## src/rtl/pipe_pkg.sv

```systemverilog
// Shared types and helpers for the elastic pipeline stage.
package pipe_pkg;

  // Default payload: one RV32I word.
  typedef logic [31:0] word_t;

  // Width of an occupancy counter that must hold every value 0..depth.
  function automatic int pipe_cnt_w(input int depth);
    return $clog2(depth + 1);
  endfunction

  // Width of a pointer that indexes depth entries (at least one bit).
  function automatic int pipe_ptr_w(input int depth);
    return (depth > 1) ? $clog2(depth) : 1;
  endfunction

endpackage

```

## src/rtl/pipe_elastic_ptr.sv

```systemverilog
// Modulo-DEPTH wrap counter used as the read or write pointer of pipe_elastic.
// Wraps DEPTH-1 -> 0 explicitly, so DEPTH need not be a power of two.
module pipe_elastic_ptr #(
  parameter int DEPTH = 2,
  parameter int PW    = 1
) (
  input  logic          clk,
  input  logic          async_rst_n,
  input  logic          clr_i,
  input  logic          inc_i,
  output logic [PW-1:0] ptr_o
);

  logic [PW-1:0] ptr_q, ptr_d;

  // Next pointer: clear wins over increment; explicit wrap at the last entry.
  always_comb begin
    ptr_d = ptr_q;
    if (clr_i) begin
      ptr_d = '0;
    end else if (inc_i) begin
      if (ptr_q == PW'(DEPTH - 1)) ptr_d = '0;
      else                         ptr_d = ptr_q + 1'b1;
    end
  end

  // Pointer register.
  always_ff @(posedge clk or negedge async_rst_n) begin
    if (!async_rst_n) ptr_q <= '0;
    else              ptr_q <= ptr_d;
  end

  assign ptr_o = ptr_q;

endmodule

```

## src/rtl/pipe_elastic.sv

```systemverilog
// DEPTH-entry elastic valid/ready buffer between pipeline stages.
// ready_out is derived from registered occupancy only, so back-pressure never
// forms a combinational path from ready_in. No fall-through: a word accepted
// at one edge is visible on q after that edge.
// Optional feature: define PIPE_ELASTIC_STATS_EN to add the saturating
// stall_cycles counter (cycles with valid_out && !ready_in).
module pipe_elastic
  import pipe_pkg::*;
#(
  parameter type T            = word_t,
  parameter int  DEPTH        = 2,
  parameter int  AFULL_THRESH = DEPTH - 1,
`ifdef PIPE_ELASTIC_STATS_EN
  parameter int  CNT_W        = 16,
`endif
  localparam int CW           = pipe_cnt_w(DEPTH)
) (
  input  logic          clk,
  input  logic          async_rst_n,
  input  logic          sync_rst_n,
  input  logic          flush,
  input  T              d,
  input  logic          valid_in,
  output logic          ready_out,
  output T              q,
  output logic          valid_out,
  input  logic          ready_in,
  output logic [CW-1:0] count,
  output logic          almost_full
`ifdef PIPE_ELASTIC_STATS_EN
  ,
  output logic [CNT_W-1:0] stall_cycles
`endif
);

  localparam int PW = pipe_ptr_w(DEPTH);

  logic [CW-1:0] count_q, count_d;
  logic [PW-1:0] wr_ptr, rd_ptr;
  logic          push, pop, wr_en, clr;
  T              mem_q [DEPTH];

  assign push  = valid_in && ready_out;
  assign pop   = valid_out && ready_in;
  // Sync reset and flush both discard contents; a push in that cycle is dropped.
  assign clr   = !sync_rst_n || flush;
  assign wr_en = push && !clr;

  pipe_elastic_ptr #(.DEPTH(DEPTH), .PW(PW)) u_wr_ptr (
    .clk         (clk),
    .async_rst_n (async_rst_n),
    .clr_i       (clr),
    .inc_i       (wr_en),
    .ptr_o       (wr_ptr)
  );

  pipe_elastic_ptr #(.DEPTH(DEPTH), .PW(PW)) u_rd_ptr (
    .clk         (clk),
    .async_rst_n (async_rst_n),
    .clr_i       (clr),
    .inc_i       (pop),
    .ptr_o       (rd_ptr)
  );

  // Occupancy next state: simultaneous push and pop leave it unchanged.
  always_comb begin
    count_d = count_q;
    if (clr) begin
      count_d = '0;
    end else if (wr_en && !pop) begin
      count_d = count_q + 1'b1;
    end else if (pop && !wr_en) begin
      count_d = count_q - 1'b1;
    end
  end

  // Occupancy register.
  always_ff @(posedge clk or negedge async_rst_n) begin
    if (!async_rst_n) count_q <= '0;
    else              count_q <= count_d;
  end

  // Payload storage: written only on an accepted push, never cleared.
  always_ff @(posedge clk) begin
    if (wr_en) mem_q[wr_ptr] <= d;
  end

  assign count       = count_q;
  assign valid_out   = (count_q != '0);
  assign ready_out   = (count_q != CW'(DEPTH));
  assign almost_full = (count_q >= CW'(AFULL_THRESH));
  assign q           = valid_out ? mem_q[rd_ptr] : '0;

`ifdef PIPE_ELASTIC_STATS_EN
  logic [CNT_W-1:0] stall_q, stall_d;

  function automatic logic [CNT_W-1:0] sat_inc(input logic [CNT_W-1:0] v);
    return (&v) ? v : v + 1'b1;
  endfunction

  // Stall counter next state: cleared by sync reset only, flush leaves it alone.
  always_comb begin
    stall_d = stall_q;
    if (!sync_rst_n)                   stall_d = '0;
    else if (valid_out && !ready_in)   stall_d = sat_inc(stall_q);
  end

  // Stall counter register.
  always_ff @(posedge clk or negedge async_rst_n) begin
    if (!async_rst_n) stall_q <= '0;
    else              stall_q <= stall_d;
  end

  assign stall_cycles = stall_q;
`endif

endmodule
```

## config.mk

```make
export PLATFORM = ihp-sg13g2
export DESIGN_NAME = pipe_elastic
export DESIGN_NICKNAME = d
export VERILOG_FILES = /design/src/rtl/pipe_pkg.sv /design/src/rtl/pipe_elastic_ptr.sv /design/src/rtl/pipe_elastic.sv
export SDC_FILE = /design/constraint.sdc
export NUM_CORES = 1
export LEC_CHECK = 0
export BUFFER_PORTS_ARGS = -buffer_cell sg13g2_buf_2
export CAP_MARGIN = 5
export CORE_UTILIZATION = 53
export CTS_CLUSTER_DIAMETER = 40
export CTS_CLUSTER_SIZE = 7
export DETAILED_ROUTE_END_ITERATION = 16
export GPL_TIMING_DRIVEN = 0
export PLACE_DENSITY = 0.89
export SYNTH_ARGS = -nofsm -noshare
export SYNTH_HDL_FRONTEND = slang
export SYNTH_HIERARCHICAL = 1
export SYNTH_SLANG_ARGS = --single-unit
```

## constraint.sdc

```tcl
create_clock -name clk -period 1.5 [get_ports clk]
set_input_delay 0.075 -clock clk [delete_from_list [all_inputs] [get_ports clk]]
set_output_delay 0.075 -clock clk [all_outputs]
set_load 0.01 [all_outputs]
```

# Word level (Yosys, flattened, before mapping)
# Memories as Yosys holds them, arrays and structs flattened.
# Index checks and enable logic that the tools add are counted.
# W data, S select, Z words.
word_totals:
  reg_bits: 4
  mem_bits_rw: 64
  inputBits: 38
  output_inout_bits: 37
  elab_cells: 36
  n_memories: 1
op_classes:
  addsub: 4
  order_cmp: 1
  n_eq_ne: 1
  n_mux: 12
  n_reduce_logical: 14
memory_table:
  columns: ["name", "depth", "width", "read_ports", "rd_clocked_by_memory_dff", "wr", "line_no", "rtl"]
  rows:
  - ["mem_q", 2, 32, 1, 0, 1, "pipe_elastic.sv:41", "T mem_q [DEPTH];"]
op_table:
  columns: ["op", "count"]
  rows:
  - ["$mux W32", 1]
  - ["$mux W1", 8]
  - ["$mux W2", 3]
  - ["$reduce_bool A2 Y1", 3]
  - ["$logic_and A1 B1 Y1", 5]
  - ["$logic_not A1 Y1", 4]
  - ["$reduce_bool A3 Y1", 1]
  - ["$add A1 B1 Y1 const B", 2]
  - ["$add A2 B1 Y2 const B", 1]
  - ["$ge A2 B1 Y1 const B", 1]
  - ["$ne A2 B2 Y1 const B", 1]
  - ["$sub A2 B1 Y2 const B", 1]
  - ["$logic_or A1 B1 Y1", 1]

# Longest topological paths before layout
# Gate-level depths: netlist of run 1.
logic_depth:
  depth_word: 9
  depth_mapped: 5
  ltp_nobuf: 4

# Hierarchy
# The synthesis of run 1 kept the hierarchy.
modules_own_cells:
  columns: ["mod", "n_inst", "cells_each", "area_each_um2", "seq_area_each_um2"]
  rows:
  - ["pipe_elastic", 1, 266, 5621.0, 3233.3]
  - ["pipe_elastic_ptr", 2, 3, 70.8, 49.0]

# Worst setup path after synthesis of run 1
# Ideal clock, no wire load.
synth_timing:
  kind: "register to register"
  startpoint: "reg count_q[1] (netlist: count[1])"
  endpoint: "mem mem_q[0][0] (netlist name)"
  setup_ns: 0.122
  t_arrival_ns: 0.959
  required_time_ns: 1.378
  slack_ns: 0.419
  path_stages_with_launch: 5
  path_buffers: 1
  synth_period_minus_slack_ns: 1.081
  cell_sequence: "dfrbpq_1 nor2b_1 nor4_2 buf_8 mux2_1"
synth_between:
  elab_chain_cells: 5
synth_lines:
  columns: ["element", "line_no", "rtl"]
  rows:
  - ["start: declaration", "pipe_elastic.sv:38", "logic [CW-1:0] count_q, count_d;"]
  - ["start signal: assignment", "pipe_elastic.sv:80", "else count_q <= count_d;"]
  - ["$ne A2 B2 Y1", "pipe_elastic.sv:90", "assign ready_out = (count_q != CW'(DEPTH));"]
  - ["$logic_and A1 B1 Y1", "pipe_elastic.sv:43", "assign push = valid_in && ready_out;"]
  - ["$logic_and A1 B1 Y1", "pipe_elastic.sv:47", "assign wr_en = push && !clr;"]
  - ["$mux W1", "pipe_elastic.sv:85", "if (wr_en) mem_q[wr_ptr] <= d;"]
  - ["$mux W1 (implied by the code)", "pipe_elastic.sv:85", null]
  - ["end: declaration", "pipe_elastic.sv:41", null]
# No other way between the ends.

# Final worst setup path of run 1
layout_timing:
  startpoint: "reg count_q[0] (netlist: count[0])"
  endpoint: "out valid_out"
layout_between:
  elab_chain_cells: 1
layout_lines:
  columns: ["element", "line_no", "rtl"]
  rows:
  - ["$reduce_bool A2 Y1", "pipe_elastic.sv:89", "assign valid_out = (count_q != '0);"]
  - ["end: declaration", "pipe_elastic.sv:26", "output logic valid_out,"]
# No other way between the ends.

==> flow_metrics.py, run 1 <==
metrics = {
    "critical_path": {
        "r2r_start": "count[0]",
        "critPathRequiredTime_ps": 1420,
        "cp-start-kind": "flip-flop",
        "cp_common_cell": "buf_1",
        "cp_cell_sequence": "nor2_2 -> buf_1 -> buf_1 -> inv_1 -> buf_1 -> buf_2",
        "rr_worst_depth": 5,
        "slowest_delay_ps": 230,
        "slowest_stage": "dfrbpq_1",
        "crit_fanout": 8,
        "arrival_ps": 1320,
        "cp-end-kind": "output pin",
        "reg2reg_slack_ps": 140,
        "rr_endpoint": "mem_q[1][10]",
        "crit_type": "reg2out",
    },
    "grt": {
        "grt_usage_pct": 8.725,
        "antenna_found_initial": 0,
        "overflow": 0,
        "grt_max_degree": 17,
        "grt_pass1_vias": 2763,
        "grt_pass1_wl_um": 18700,
    },
    "sta": {
        "hold_viol": 0,
        "fin_setup_tns_ps": 0,
        "setup_viol": 0,
        "final_max_slew_viol_count": 0,
        "finalCritPeriodShare_pct": 92.98,
        "drv_fanout": 1,
        "skew_ps": 4.168,
        "maxSlewHeadroom_pct": 89.43,
        "fin_crit_ps": 1395,
        "rsz0062_at_grt": "false",
        "tightest_slew_ps": 265.0,
        "max_clock_freq_mhz": 717.0,
    },
    "logic_synthesis": {
        "syn_area_per_cell_um2": 21.19,
        "syn_inst": 272,
        "syn-cell-area_mm2": 0.005763,
        "yosys_register_bits": 68,
        "yosysWarnings": 5,
        "ys_seq_area_share_pct": 57.81,
        "ys.flop_type": "dfrbpq_1",
        "yosysUniqueCellTypes": 22,
    },
    "clock_tree": {
        "cts_root_buf": "buf_4",
        "clkLatencyLatePin_ps": 330,
        "max-clock-path-buffers": 2,
        "cts.sinks": 68,
        "htreeDepth": 4,
        "cts_tree": "done",
        "clk_pin_slew_ps": 30,
        "cts_buffers": 17,
    },
    "cells_and_area": {
        "drive_gt1_share_pct": 22.61,
        "n_fill_cell": 411,
        "antenna_cells": 0,
        "fin_util_pct": 76.53,
        "mostFrequentLayoutCells": "buf_2, dfrbpq_1, tiehi, mux2_1, dlygate4sd3_1",
        "final_common_cell": "buf_2",
        "fin_nets": 519,
        "area_growth_pct": 40.52,
    },
    "power_and_ir_drop": {
        "p_leak_nw": 225.2,
        "ir_drop_mv": 7.588,
        "power_density_mw_per_mm2": 580.9,
    },
    "routing": {
        "drc": 0,
        "wl_metal3_um": 4490,
        "firstDrtPassIters": 4,
        "wl_metal2_um": 7261,
        "drt-total-wl_um": 11910,
        "antenna_left": 0,
        "drt_iter0_markers": 191,
        "dr_total_vias": 2553,
        "wl_metal4_um": 157,
        "wl_per_cell_um": 24.25,
        "vias_per_cell": 5.200,
    },
    "job": {
        "maxCapViolCount": 0,
    },
    "outcome": {
        "violations": "max-fanout violations",
        "outcome": "complete, but fails checks",
    },
    "die": {
        "io_pins": 75,
        "core_area_mm2": 0.01058,
        "std_cell_rows": 27,
        "tap_cells": 0,
        "die_h_um": 139.3,
        "die_x_um": 139.3,
        "dieArea_mm2": 0.01940,
        "initial_utilization_pct": 54.46,
    },
    "placed_design": {
        "post-dp-hpwl_um": 8796,
        "place.gp.congestion": 0.4984,
        "port_buffers": 74,
    },
    "worst_hold_path": {
        "hp-start": "valid_in",
        "hold_path_depth": 4,
        "hold_class": "in2reg",
        "hold_end": "count[0]",
    },
}
## timing repair
action / CTS / global route
setup buffers: 1 / 0
gates cloned: 0 / 0
hold endpoints to repair: 72 / 0
pin swaps: 1 / 0
endpoints found under the setup margin: 32 / 29
hold buffers: 36 / 0
gates resized for setup: 3 / 6
## critical path: cells and delay by family, from the launching register on
family	cells	cell delay, ps
buf+inv	5	580
simple gates	1	180
flops	1	230
## sequential cells by signal, summed over array words and instances (netlist names)
register        flops
u_rd_ptr/ptr_o      1
u_wr_ptr/ptr_o      1
count               2
mem_q              64
## layer usage
layer	part of all wire, %	GRT usage [%]
Metal4	1.3	0.1447
Metal3	38	11.97
Metal2	61	24.41
Metal5	0	0
## logic make-up after synthesis
logic type | after synthesis | share of synthesized area [%]
flops | 68 | 57.81
mux | 65 | 20.53
compound gates | 36 | 5.730
other cells | 1 | 0.1259
buf+inv | 20 | 3.369
xor+xnor | 2 | 0.5038
simple gates | 80 | 11.93
## synth_stat cells (all sizes together), types with 2 or more instances
| cell | instances | area [µm²] |
|---|---|---|
| a21oi | 35 | 317.5 |
| buf | 17 | 177.8 |
| dfrbpq | 68 | 3331 |
| inv | 3 | 16.33 |
| mux2 | 65 | 1183 |
| nand2 | 33 | 239.5 |
| nand2b | 35 | 323.0 |
| nor2 | 4 | 29.03 |
| nor2b | 2 | 18.14 |
| nor3 | 2 | 25.40 |
| xnor2 | 2 | 29.03 |
## stage by stage
stage / worst slack, ps / total power, W / hold WS, ps / instances / instance area [µm²]
after floorplan: 419.0 / 0.003140 / 172.0 / 335 / 6220
after global placement: 253.6 / 0.003266 / 270.2 / 409 / 6891
after detailed placement: -64.57 / 0.003306 / 273.9 / 425 / 7007
after CTS: 2.045 / 0.004715 / 27.91 / 491 / 8083
after global routing: 2.921 / 0.004869 / 44.78 / 491 / 8098
final: 105.3 / 0.004704 / 43.32 / 491 / 8098
## area by class of cell
type	count	area, µm²	share of cell area, %
sequential	68	3331	41.14
clock inverter	12	65.32	0.8066
clock buffer	17	391.9	4.840
multi-input combinational	183	2234	27.58
tie	64	464.5	5.736
timing repair buffer	127	1417	17.50
buffer	17	177.8	2.196
inverter	3	16.33	0.2017
## report_power, final
group,total [W],internal [W],switching [W]
logic,0.000475,0.000291,0.000184
registers,0.00288,0.00278,0.0000951
clock network,0.00135,0.000827,0.000522
total,0.00470,0.00390,0.000801
## worst max-delay path by stage
stage	startpoint	to	slack, ps	cells after the start
after global placement	count[0]	mem_q[0][30]	250	4
after CTS	u_rd_ptr/ptr_o	q[5]	2	7
after floorplan	count[1]	mem_q[0][0]	420	4
after global routing	count[0]	valid_out	3	6
final	count[0]	valid_out	110	6
after detailed placement	count[0]	mem_q[0][29]	-60	5
No activity file was read; power rests on OpenSTA's default activity.
==> inputs of run 2 (changes only) <==
--- a/config.mk
+++ b/config.mk
@@ -7,12 +7,12 @@
 export LEC_CHECK = 0
 export BUFFER_PORTS_ARGS = -buffer_cell sg13g2_buf_2
 export CAP_MARGIN = 5
-export CORE_UTILIZATION = 53
+export CORE_UTILIZATION = 50
 export CTS_CLUSTER_DIAMETER = 40
 export CTS_CLUSTER_SIZE = 7
 export DETAILED_ROUTE_END_ITERATION = 16
 export GPL_TIMING_DRIVEN = 0
-export PLACE_DENSITY = 0.89
+export PLACE_DENSITY = 0.85
 export SYNTH_ARGS = -nofsm -noshare
 export SYNTH_HDL_FRONTEND = slang
 export SYNTH_HIERARCHICAL = 1
==> run 2 against run 1 <==
  * The run still ends with max-fanout violations unresolved
  * Clock power is essentially flat
  * Largest power group unchanged
  * Sequential cell count unchanged
  * Sequential share of layout area hardly changed
  * Count of clock-buffer cells in the layout unchanged
  * Total power grew 0.18%
  * Combinational power about the same
  * Critical path type is now reg2reg
  * First-iteration DRC count fell by 35%
  * Setup slack better by 3.8 ps
  * Die area rose by 4.5%
==> flow_metrics.py, run 2 (synthesis gave the netlist of run 1 again) <==
metrics = {
    "cells_and_area": {
        "ff_latch_area_mm2": 0.003331,
        "final_common_cell": "buf_2",
        "drive_gt1_share_pct": 23.01,
        "n_fill_cell": 490,
        "largest_reg_flops": 64,
        "mostFrequentLayoutCells": "buf_2, dfrbpq_1, tiehi, mux2_1, dlygate4sd3_1",
        "fin_util_pct": 71.56,
        "area_growth_pct": 40.68,
        "antenna_cells": 0,
        "regMostFlops": "mem_q",
        "fin_nets": 519,
        "multi_input_area_mm2": 0.002234,
        "final_cells": 491,
    },
    "power_and_ir_drop": {
        "p_sw_w": 0.0008087,
        "total_power_w": 0.004712,
        "power_density_mw_per_mm2": 581.2,
        "combPwrFrac_pct": 10.1,
        "ir_drop_mv": 6.339,
        "p_leak_nw": 267.1,
        "clockPowerShare_pct": 28.8,
        "p_int_w": 0.003903,
        "sw_frac_of_total_pct": 17.16,
        "seq_power_share_pct": 61.2,
    },
    "clock_tree": {
        "cts_tree": "done",
        "clk_pin_slew_ps": 30,
        "cts_buffers": 17,
        "cts.sinks": 68,
        "cts_root_buf": "buf_4",
        "clkLatencyLatePin_ps": 330,
        "max-clock-path-buffers": 2,
        "htreeDepth": 4,
    },
    "critical_path": {
        "cp-start-kind": "flip-flop",
        "slowest_stage": "buf_1",
        "slowest_delay_ps": 260,
        "crit_type": "reg2reg",
        "cp_cell_sequence": "nor2b_1 -> nor3_2 -> buf_2 -> buf_1 -> mux2_1",
        "critPathRequiredTime_ps": 1710,
        "r2r_start": "count[0]",
        "rr_endpoint": "mem_q[1][25]",
        "cp-end-kind": "flip-flop",
        "reg2reg_slack_ps": 110,
        "rr_worst_depth": 5,
        "arrival_ps": 1600,
        "crit_fanout": 8,
    },
    "worst_hold_path": {
        "hold_class": "in2reg",
        "hold_path_depth": 4,
        "hp-start": "valid_in",
        "hold_end": "count[1]",
    },
    "placed_design": {
        "post-dp-hpwl_um": 8730,
        "place.gp.congestion": 0.5015,
        "port_buffers": 74,
        "place_inst": 425,
    },
    "outcome": {
        "violations": "max-fanout violations",
        "outcome": "complete, but fails checks",
    },
    "routing": {
        "wl_metal2_um": 7018,
        "drt_iter0_markers": 124,
        "antenna_left": 0,
        "drt-total-wl_um": 11880,
        "firstDrtPassIters": 4,
        "wl_metal3_um": 4624,
        "dr_total_vias": 2526,
        "drc": 0,
        "wl_per_cell_um": 24.20,
        "vias_per_cell": 5.145,
        "wl_metal4_um": 239,
    },
    "die": {
        "core_area_mm2": 0.01133,
        "dieArea_mm2": 0.02026,
        "die_h_um": 142.4,
        "std_cell_rows": 28,
        "die_x_um": 142.4,
        "initial_utilization_pct": 50.86,
        "tap_cells": 0,
        "io_pins": 75,
    },
    "sta": {
        "max_clock_freq_mhz": 719.0,
        "hold_viol": 0,
        "skew_ps": 3.422,
        "final_max_slew_viol_count": 0,
        "tightest_slew_ps": 277.7,
        "setup_viol": 0,
        "finalCritPeriodShare_pct": 92.73,
        "maxSlewHeadroom_pct": 88.93,
        "drv_fanout": 1,
        "hold_slack_ps": 39.04,
        "rsz0062_at_grt": "false",
        "fin_crit_ps": 1391,
    },
    "grt": {
        "grt_usage_pct": 8.380,
        "grt_pass1_wl_um": 18450,
        "grt_max_degree": 17,
        "antenna_found_initial": 0,
        "overflow": 0,
        "grt_pass1_vias": 2704,
    },
    "job": {
        "maxCapViolCount": 0,
    },
}
-- run 2: changes by cell type in the layout (fill, tap and decap cells not counted) --
cell	previous run	this run
buf_1	20	18
buf_4	2	3
buf_2	83	84
-- run 2: critical path, delay by kind of cell, from the launching register on --
kind	cells	cell delay, ps
buf+inv	2	430
simple gates	2	370
flops	1	250
mux	1	220
-- run 2: per-stage QoR --
| step | instance area, µm² | setup slack [ps] | setup TNS (ps) |
|---|---|---|---|
| after floorplan | 6220 | 419.0 | 0 |
| after global placement | 6891 | 243.0 | 0 |
| after detailed placement | 7007 | -62.83 | -824.7 |
| after CTS | 8087 | 18.55 | 0 |
| after global routing | 8107 | 5.100 | 0 |
| final | 8107 | 109.1 | 0 |
-- run 2: worst max path at each step --
stage	start	depth (start not counted)	end	slack [ps]
floorplan	count[1]	4	mem_q[0][0]	420
global route	u_rd_ptr/ptr_o	7	q[11]	5
finish	count[0]	5	mem_q[1][25]	110
detailed placement	count[0]	5	mem_q[0][29]	-60
CTS	u_rd_ptr/ptr_o	7	q[6]	20
global placement	count[0]	4	mem_q[0][9]	240
-- run 2: area by class of cell --
| class | instances | share of cell area [%] |
|---|---|---|
| Timing Repair Buffer | 127 | 17.57 |
| Sequential cell | 68 | 41.09 |
| Tie cell | 64 | 5.730 |
| Clock buffer | 17 | 4.834 |
| Inverter | 3 | 0.2014 |
| Clock inverter | 12 | 0.8057 |
| Buffer | 17 | 2.216 |
| Multi-Input combinational cell | 183 | 27.55 |
-- run 2: power by group through the flow --
stage	clock network (W)	registers, W	logic, W
final	0.00136	0.00288	0.000474
after global routing	0.00146	0.00290	0.000519
after CTS	0.00138	0.00288	0.000465
after detailed placement	0	0.00291	0.000402
after global placement	0	0.00289	0.000379
after floorplan	0	0.00287	0.000274
-- run 2: timing repair --
item / 4_1_cts / 5_1_grt
hold endpoints to repair: 72 / 0
hold buffers: 36 / 0
endpoints found under the setup margin: 50 / 28
setup buffers: 1 / 0
pin swaps: 1 / 0
gates resized for setup: 5 / 7
-- run 2: layer usage --
layer,part of all wire [%],global-route usage [%],up-vias
Metal1,-,-,1343
Metal2,59,22.66,1141
Metal3,39,11.78,42
Metal4,2.0,0.3919,0
Metal5,0,0,-
==> inputs of run 3 (changes only) <==
--- a/config.mk
+++ b/config.mk
@@ -12,6 +12,7 @@
 export CTS_CLUSTER_SIZE = 7
 export DETAILED_ROUTE_END_ITERATION = 16
 export GPL_TIMING_DRIVEN = 0
+export MAX_ROUTING_LAYER = Metal4
 export PLACE_DENSITY = 0.85
 export SYNTH_ARGS = -nofsm -noshare
 export SYNTH_HDL_FRONTEND = slang
==> run 3 against run 2 <==
  * The flow still finishes with violations (max-fanout violations)
  * Routed wire length down 0.20%
  * Via count down 1.1%
  * Register-to-register slack better by 20 ps
  * Critical endpoint is now q[6]
  * Largest cell class unchanged
  * Largest power group unchanged
==> flow_metrics.py, run 3 (synthesis gave the netlist of run 1 again) <==
metrics = {
    "routing": {
        "wl_metal3_um": 4516,
        "antenna_left": 0,
        "drc": 0,
        "vias_per_cell": 5.090,
        "drt_iter0_markers": 135,
        "wl_metal2_um": 7119,
        "firstDrtPassIters": 4,
        "drt-total-wl_um": 11860,
        "wl_per_cell_um": 24.15,
        "wl_metal4_um": 221,
        "dr_total_vias": 2499,
    },
    "critical_path": {
        "crit_fanout": 8,
        "reg2reg_slack_ps": 130,
        "slowest_stage": "dfrbpq_1",
        "cp-start-kind": "flip-flop",
        "slowest_delay_ps": 230,
        "critPathRequiredTime_ps": 1420,
        "cp-end-kind": "output pin",
        "arrival_ps": 1300,
        "crit_type": "reg2out",
        "cp_cell_sequence": "nor2_2 -> buf_1 -> buf_1 -> a21oi_1 -> buf_2",
        "cp_common_cell": "buf_1",
    },
    "sta": {
        "drv_fanout": 1,
        "tightest_slew_ps": 262.9,
        "skew_ps": 3.491,
        "setup_viol": 0,
        "fin_ws_ps": 122.8,
        "fin_crit_ps": 1377,
        "max_clock_freq_mhz": 726.1,
        "finalCritPeriodShare_pct": 91.81,
        "hold_viol": 0,
        "final_max_slew_viol_count": 0,
        "rsz0062_at_grt": "false",
        "maxSlewHeadroom_pct": 89.52,
    },
    "cells_and_area": {
        "antenna_cells": 0,
        "regMostFlops": "mem_q",
        "mostFrequentLayoutCells": "buf_2, dfrbpq_1, tiehi, mux2_1, dlygate4sd3_1",
        "fin_nets": 519,
        "final_common_cell": "buf_2",
        "area_growth_pct": 40.68,
        "largest_reg_flops": 64,
        "drive_gt1_share_pct": 23.01,
    },
    "power_and_ir_drop": {
        "ir_drop_mv": 6.330,
        "sw_frac_of_total_pct": 17.18,
        "clockPowerShare_pct": 28.8,
        "p_leak_nw": 267.1,
        "total_power_w": 0.004713,
        "combPwrFrac_pct": 10.1,
        "seq_power_share_pct": 61.1,
        "p_int_w": 0.003903,
        "power_density_mw_per_mm2": 581.4,
        "p_sw_w": 0.0008097,
    },
    "clock_tree": {
        "cts.sinks": 68,
        "clk_pin_slew_ps": 30,
        "htreeDepth": 4,
        "max-clock-path-buffers": 2,
        "clkLatencyLatePin_ps": 330,
        "cts_buffers": 17,
        "cts_tree": "done",
        "cts_root_buf": "buf_4",
    },
    "placed_design": {
        "post-dp-hpwl_um": 8730,
        "place.gp.congestion": 0.6259,
        "port_buffers": 74,
        "pre_cts_ws_ps": -62.83,
    },
    "die": {
        "initial_utilization_pct": 50.86,
        "die_h_um": 142.4,
        "io_pins": 75,
        "tap_cells": 0,
        "core_area_mm2": 0.01133,
        "die_x_um": 142.4,
        "dieArea_mm2": 0.02026,
        "std_cell_rows": 28,
    },
    "worst_hold_path": {
        "hold_class": "in2reg",
    },
    "grt": {
        "antenna_found_initial": 0,
        "grt_pass1_vias": 2715,
        "grt_pass1_wl_um": 18510,
        "grt_max_degree": 17,
        "grt_usage_pct": 11.69,
        "overflow": 0,
    },
    "outcome": {
        "outcome": "complete, but fails checks",
        "violations": "max-fanout violations",
    },
    "job": {
        "maxCapViolCount": 0,
    },
}
[run 3: cell counts in the layout (fill, tap and decap cells not counted)]
No cell type changed its count.
[run 3: worst paths after layout]
check                               start  depth (start not counted)             end
min                              valid_in                          4        count[1]
min reg2reg                u_rd_ptr/ptr_o                          2  u_rd_ptr/ptr_o
min in group asynchronous     async_rst_n                          2  u_wr_ptr/ptr_o
max                              count[0]                          5            q[6]
max reg2reg                      count[0]                          5    mem_q[1][20]
max in group asynchronous     async_rst_n                          2  u_rd_ptr/ptr_o
[run 3: final cells by class]
class | count | area, µm²
inverters | 3 | 16.33
clock inverters | 12 | 65.32
tie cells | 64 | 464.5
repair buffers | 127 | 1424
fillers | 490 | 3222
flip-flops and latches | 68 | 3331
clock buffers | 17 | 391.9
multi-input cells | 183 | 2234
plain buffers | 17 | 179.6
[run 3: routing by layer]
metal | part of all wire (%) | global-route usage, % | up-vias
Metal1 | - | - | 1347
Metal5 | 0 | - | -
Metal3 | 38 | 11.78 | 40
Metal4 | 1.9 | 0.3919 | 0
Metal2 | 60 | 22.87 | 1112
[run 3: critical path, delay by kind of cell (launching register included)]
family                 cells  cell delay (ps)
DFF                        1              230
AOI/OAI and AO/OA          1               90
and+or+nand+nor            1              180
buffers and inverters      3              460
[run 3: timing repair]
item                                    4_1_cts  5_1_grt
endpoints found under the setup margin       50       28
gates resized for setup                       5        7
pin swaps                                     1        0
hold buffers                                 36        0
hold endpoints to repair                     72        0
setup buffers                                 1        0
[run 3: power by group through the flow]
stage	Clock [W]	Combinational, W	Sequential [W]
after floorplan	0	0.000274	0.00287
after global placement	0	0.000379	0.00289
after detailed placement	0	0.000402	0.00291
after CTS	0.00138	0.000465	0.00288
after global routing	0.00147	0.000519	0.00290
final	0.00136	0.000474	0.00288
[run 3: metrics by stage]
step | util (%) | cell area, µm² | cells | TNS [ps] | hold WS (ps)
2_1_floorplan | - | 6220 | 335 | 0 | 172.0
3_3_place_gp | 60.83 | 6891 | 409 | 0 | 270.4
3_5_place_dp | 61.85 | 7007 | 425 | -824.7 | 273.2
4_1_cts | 71.38 | 8087 | 491 | 0 | 24.03
5_1_grt | 71.56 | 8107 | 491 | 0 | 44.29
6_report | 71.56 | 8107 | 491 | 0 | 37.20
